### config.mk
export PLATFORM = ihp-sg13g2
export DESIGN_NAME = cdb_arbiter
export DESIGN_NICKNAME = d
export VERILOG_FILES = /design/src/rtl/cdb_pkg.sv /design/src/rtl/rr_pick.sv /design/src/rtl/cdb_arbiter.sv
export SDC_FILE = /design/constraint.sdc
export NUM_CORES = 1
export LEC_CHECK = 0
export BUFFER_PORTS_ARGS = -buffer_cell sg13g2_buf_4
export CORE_MARGIN = 30
export CORE_UTILIZATION = 40
export CTS_CLUSTER_SIZE = 5
export DETAILED_ROUTE_END_ITERATION = 16
export PLACE_DENSITY_LB_ADDON = 0.12
export SETUP_SLACK_MARGIN = 0.5
export SLEW_MARGIN = 25
export SYNTH_ARGS = -nofsm -noshare
export SYNTH_HDL_FRONTEND = slang
export SYNTH_SLANG_ARGS = --single-unit
### constraint.sdc
create_clock -name clk -period 1.7 [get_ports clk]
set_clock_uncertainty 0.1 [all_clocks]
set_input_delay 0.17 -clock clk [delete_from_list [all_inputs] [get_ports clk]]
set_output_delay 0.17 -clock clk [all_outputs]
set_load 0.05 [all_outputs]
### src/rtl/cdb_pkg.sv
// Shared constants for the common-data-bus arbiter: widths, reservation-station
// tags and requester indices.
package cdb_pkg;

  localparam int N_REQ  = 4;
  localparam int DATA_W = 64;
  localparam int TAG_W  = 4;
  localparam int ROB_W  = 2;

  // Tag 0 on the bus means "nothing broadcast this cycle".
  localparam logic [TAG_W-1:0] NOTAG  = 4'd0;
  localparam logic [TAG_W-1:0] ADD_1  = 4'd1;
  localparam logic [TAG_W-1:0] ADD_2  = 4'd2;
  localparam logic [TAG_W-1:0] ADD_3  = 4'd3;
  localparam logic [TAG_W-1:0] MULT_1 = 4'd4;
  localparam logic [TAG_W-1:0] MULT_2 = 4'd5;
  localparam logic [TAG_W-1:0] LD_1   = 4'd6;
  localparam logic [TAG_W-1:0] LD_2   = 4'd7;
  localparam logic [TAG_W-1:0] LD_3   = 4'd8;
  localparam logic [TAG_W-1:0] ST_1   = 4'd9;
  localparam logic [TAG_W-1:0] ST_2   = 4'd10;

  typedef enum logic [1:0] {
    REQ_ADD  = 2'd0,
    REQ_MULT = 2'd1,
    REQ_LD   = 2'd2,
    REQ_ST   = 2'd3
  } req_idx_e;

endpackage

### src/rtl/rr_pick.sv
// Combinational rotate-priority picker: one-hot grant to the first eligible
// index found scanning ptr, ptr+1, ... modulo NREQ.
module rr_pick #(
  parameter int NREQ  = 4,
  parameter int PTR_W = 2
) (
  input  logic [NREQ-1:0]  elig,
  input  logic [PTR_W-1:0] ptr,
  output logic [NREQ-1:0]  grant
);

  logic [2*NREQ-1:0] dbl_elig;
  logic [2*NREQ-1:0] dbl_gnt;
  logic [NREQ-1:0]   rot_elig;
  logic [NREQ-1:0]   rot_gnt;

  // Rotate so ptr sits at bit 0, isolate the lowest set bit, rotate back.
  // Relies on ptr < NREQ, which the owner of the pointer guarantees.
  always_comb begin
    dbl_elig = {elig, elig} >> ptr;
    rot_elig = dbl_elig[NREQ-1:0];
    rot_gnt  = rot_elig & (~rot_elig + NREQ'(1));
    dbl_gnt  = {rot_gnt, rot_gnt} << ptr;
    grant    = dbl_gnt[2*NREQ-1:NREQ];
  end

endmodule

### src/rtl/cdb_arbiter.sv
// Round-robin arbiter onto the common data bus: picks one ready reservation
// station per cycle and registers its tag/data/ROB slot as the next broadcast.
module cdb_arbiter #(
  parameter int NREQ   = cdb_pkg::N_REQ,
  parameter int DATA_W = cdb_pkg::DATA_W,
  parameter int TAG_W  = cdb_pkg::TAG_W,
  parameter int ROB_W  = cdb_pkg::ROB_W
) (
  input  logic                     clk,
  input  logic                     rst,
  input  logic [NREQ-1:0]          req,
  input  logic [NREQ*TAG_W-1:0]    req_tag,
  input  logic [NREQ*DATA_W-1:0]   req_data,
  input  logic [NREQ*ROB_W-1:0]    req_rob,
  input  logic                     cdb_stall,
  output logic [NREQ-1:0]          grant,
  output logic                     cdb_valid,
  output logic [TAG_W-1:0]         cdb_id,
  output logic [DATA_W-1:0]        cdb_data,
  output logic [ROB_W-1:0]         cdb_rob,
  output logic                     bad_req
);

  import cdb_pkg::*;

  localparam int PTR_W = (NREQ > 1) ? $clog2(NREQ) : 1;

  logic [NREQ-1:0]   tag_zero;
  logic [NREQ-1:0]   elig;
  logic [NREQ-1:0]   pick;

  logic [PTR_W-1:0]  rr_ptr_d,    rr_ptr_q;
  logic              cdb_valid_d, cdb_valid_q;
  logic [TAG_W-1:0]  cdb_id_d,    cdb_id_q;
  logic [DATA_W-1:0] cdb_data_d,  cdb_data_q;
  logic [ROB_W-1:0]  cdb_rob_d,   cdb_rob_q;
  logic              bad_req_d,   bad_req_q;

  for (genvar i = 0; i < NREQ; i++) begin : g_elig
    assign tag_zero[i] = (req_tag[i*TAG_W +: TAG_W] == TAG_W'(NOTAG));
  end

  // A request carrying the idle tag can never be broadcast.
  assign elig = req & ~tag_zero;

  rr_pick #(
    .NREQ  (NREQ),
    .PTR_W (PTR_W)
  ) u_pick (
    .elig  (elig),
    .ptr   (rr_ptr_q),
    .grant (pick)
  );

  // Requesters treat grant as an ack, so it must be silent under stall/reset.
  assign grant = (rst || cdb_stall) ? '0 : pick;

  always_comb begin
    rr_ptr_d    = rr_ptr_q;
    cdb_valid_d = 1'b0;
    cdb_id_d    = '0;
    cdb_data_d  = '0;
    cdb_rob_d   = '0;
    bad_req_d   = |(req & tag_zero);
    for (int i = 0; i < NREQ; i++) begin
      if (grant[i]) begin
        cdb_valid_d = 1'b1;
        cdb_id_d    = req_tag[i*TAG_W +: TAG_W];
        cdb_data_d  = req_data[i*DATA_W +: DATA_W];
        cdb_rob_d   = req_rob[i*ROB_W +: ROB_W];
        rr_ptr_d    = (i == NREQ-1) ? '0 : PTR_W'(i + 1);
      end
    end
  end

  always_ff @(posedge clk or posedge rst) begin
    if (rst) begin
      rr_ptr_q    <= '0;
      cdb_valid_q <= 1'b0;
      cdb_id_q    <= '0;
      cdb_data_q  <= '0;
      cdb_rob_q   <= '0;
      bad_req_q   <= 1'b0;
    end else begin
      rr_ptr_q    <= rr_ptr_d;
      cdb_valid_q <= cdb_valid_d;
      cdb_id_q    <= cdb_id_d;
      cdb_data_q  <= cdb_data_d;
      cdb_rob_q   <= cdb_rob_d;
      bad_req_q   <= bad_req_d;
    end
  end

  assign cdb_valid = cdb_valid_q;
  assign cdb_id    = cdb_id_q;
  assign cdb_data  = cdb_data_q;
  assign cdb_rob   = cdb_rob_q;
  assign bad_req   = bad_req_q;

endmodule

==> flow_metrics.py <==
metrics = {
    "run_status": {
        "outcome": "finished, violations left",
        "violations": "max-fanout violations, negative setup slack",
    },
    "final_layout": {
        "nets": 1726,
        "seq_area_um2": 3630,
        "diodes": 0,
        "multi_input_area_um2": 7150,
        "area_growth_pct": 68.7,
        "fin_util_pct": 68.6,
        "drive_gt1_share_pct": 36.9,
        "fillers": 1457,
    },
    "drt": {
        "drt_iter0_drc": 656,
        "drt_pass1_iterations": 5,
        "drc_errors": 0,
        "wl_metal2_um": 24800,
        "wl_um": 51700,
        "ant_nets": 0,
        "post_drt_wl_per_cell_um": 35.8,
        "vias_per_cell": 6.38,
        "num_vias": 9211,
        "metal3_length_um": 24100,
        "metal4_length_um": 2690,
    },
    "power_and_ir_drop": {
        "pwr-share-clk_pct": 16.2,
        "swShare_pct": 33.3,
        "p_comb_share_pct": 58.2,
        "fin_total_pwr_w": 0.0129,
        "vdd_drop_max_mv": 7.95,
        "p_seq_share_pct": 25.6,
        "power.density_nw_per_um2": 614,
        "power_leakage_nw": 821,
        "power_switching_w": 0.00429,
        "p_int_w": 0.00857,
    },
    "synth": {
        "synthFlopType": "dfrbpq_1",
        "yosysSeqAreaShare_pct": 29.2,
        "synthCells": 892,
        "syn-num-nets": 1179,
        "synth_common_cells": "nand2_1 (271), and4_1 (132), dfrbpq_1 (74), or4_1 (73), a22oi_1 (72)",
        "yosysWarnings": 1,
        "synth_cell_types": 27,
        "synthTopCellsByArea": "dfrbpq_1 (29%), nand2_1 (16%), and4_1 (15%)",
        "yosysTopAreaCellShare_pct": 29.2,
        "post_synth_instance_area_um2": 12400,
        "ys_ff_latch": 74,
        "yosys.area.top_type": "dfrbpq_1",
        "yosysMostFrequentCell": "nand2_1",
        "syn_avg_cell_area_um2": 13.9,
    },
    "floorplan": {
        "num_rows": 46,
        "start_util_pct": 40.6,
        "ioPinCount": 363,
        "tapCellCount": 0,
        "dieHeight_um": 236,
        "core-area_um2": 30500,
        "die_area_um2": 55800,
        "chipWidth_um": 236,
    },
    "worst_setup_path": {
        "r2r_cells": 15,
        "cp.required_ns": 1.79,
        "cp-end-kind": "register",
        "crit_type": "reg -> reg",
        "cp_slowest_cell": "dfrbpq_2",
        "crit_top_cell": "buf_16",
        "worstPathCellList": "buf_8, nand2b_1, a221oi_1, o21ai_1, buf_2, nand3_1, buf_1, buf_2, buf_8, buf_16, buf_16, buf_16, buf_16, and4_1, or4_1",
        "cpPeakStageDelay_ns": 0.20,
        "timing.rr.start": "rr_ptr_q[1]",
        "worstPathMaxFanout": 6,
        "worstSetupEndpoint": "cdb_data[18]",
        "r2r_slack_ns": -0.1,
        "rr_endpoint": "cdb_data[18]",
        "cp.arrival_ns": 1.88,
        "cp-start-kind": "register",
        "startpoint": "rr_ptr_q[1]",
    },
    "clock_network": {
        "cts_tree": "done",
        "cts_buffers": 17,
        "clk_path_buf_depth": 2,
        "cts_root_buf": "buf_8",
        "cts_num_sinks": 74,
        "insertion_delay_ns": 0.31,
        "htree_num_levels": 4,
        "clk_pin_slew_ns": 0.03,
    },
    "sta": {
        "fin_ws_ns": -0.0954,
        "report.final.slew_viol_count": 0,
        "finalCritPeriodShare_pct": 106,
        "rsz0062_at_grt": "true",
        "period_needed_ns": 1.80,
        "drv_fanout": 1,
        "whs_ns": 0.0301,
        "setup_violations": 35,
        "finalHoldViolCount": 0,
        "max_slew_margin_pct": 89.6,
        "worst_pin_slew_ns": 0.261,
        "fmax_mhz": 557,
    },
    "grt": {
        "grt_usage_pct": 11.8,
        "antenna_found_initial": 0,
        "grt_pass1_wl_um": 71700,
        "grt_pass1_vias": 9270,
        "grt_max_degree": 17,
        "grt_overflow": 0,
    },
    "placement": {
        "gp_congestion": 0.595,
        "hpwl_um": 42000,
        "portBuffers": 362,
    },
    "flow_run": {
        "maxCapViolations": 0,
    },
    "hold_path": {
        "min_path_type": "in -> reg",
    },
}
==> layout make-up <==
class | instances | area share, %
clock buffers | 17 | 3.58
flip-flops and latches | 74 | 17.3
inverters | 8 | 0.286
multi-input cells | 695 | 34.1
repair buffers | 643 | 44.5
clock inverters | 6 | 0.156
==> state kept, by name, summed over array words and instances (netlist names) <==
| signal | count |
|---|---|
| bad_req | 1 |
| cdb_data | 64 |
| cdb_id | 4 |
| cdb_rob | 2 |
| cdb_valid | 1 |
| rr_ptr_q | 2 |
==> power by group through the flow <==
stage,clock network (W),logic [W],registers (W)
2_1_floorplan,0,0.00261,0.00418
3_3_place_gp,0,0.00539,0.00330
6_report,0.00208,0.00749,0.00330
3_5_place_dp,0,0.00542,0.00331
4_1_cts,0.00211,0.00684,0.00330
5_1_grt,0.00219,0.00786,0.00332
==> worst min-delay path by stage <==
stage                startpoint     endpoint  cells past startpoint
finish               req_tag[7]    cdb_id[3]                      3
global route         req_tag[7]    cdb_id[3]                      3
CTS                 req_tag[11]    cdb_id[3]                      3
detailed placement  rr_ptr_q[0]  rr_ptr_q[0]                      2
global placement    rr_ptr_q[0]  rr_ptr_q[0]                      2
floorplan             cdb_stall    cdb_valid                      2
==> kinds of logic after synthesis <==
group,count (synthesis),synth area share [%]
DFF,74,29.2
and+or+nand+nor,538,44.5
xor gates and xnor gates,1,0.117
buffers and inverters,123,13.3
AOI/OAI and AO/OA,156,12.9
==> critical path, delay by kind of cell, from the launching register on <==
family          cells  cell delay, ns
compound gates      2            0.18
flops               1            0.20
simple gates        4            0.45
buf+inv             9            0.74
==> per-layer routing <==
metal,global-route usage (%),vias up,share of wire [%]
Metal4,0.686,20,5.2
Metal3,19.8,389,47
Metal5,0,-,0.37
Metal2,27.5,4336,48
Metal1,-,4466,-
==> metrics by stage <==
stage	std cells	TNS (ns)	setup WS (ns)	cell area, um2
6_report	1443	-1.28	-0.0954	20900
5_1_grt	1443	-7.31	-0.196	20900
4_1_cts	1428	0	0.0276	20400
3_5_place_dp	1344	-2.18	-0.100	18200
3_3_place_gp	1343	-0.340	-0.0492	18200
2_1_floorplan	892	0	0.245	12400
==> what timing repair did <==
item	4_1_cts	5_1_grt
setup buffers	51	11
hold endpoints to repair	5	6
gates resized for setup	89	42
endpoints found under the setup margin	75	76
hold buffers	10	4
pin swaps	94	58
==> placed cells by master (no fill, tap or decap), drive strengths merged <==
master,instances
nor2b,1
inv,14
nand4,14
xnor2,1
or4,73
and3,1
a21oi,69
nor2,16
and2,3
nand3,18
a22oi,72
or2,1
a221oi,10
nand2,271
nand2b,5
nor3,1
o21ai,5
dlygate4sd3,14
dfrbpq,74
buf,646
and4,134
Power figures use the tool's default switching activity.
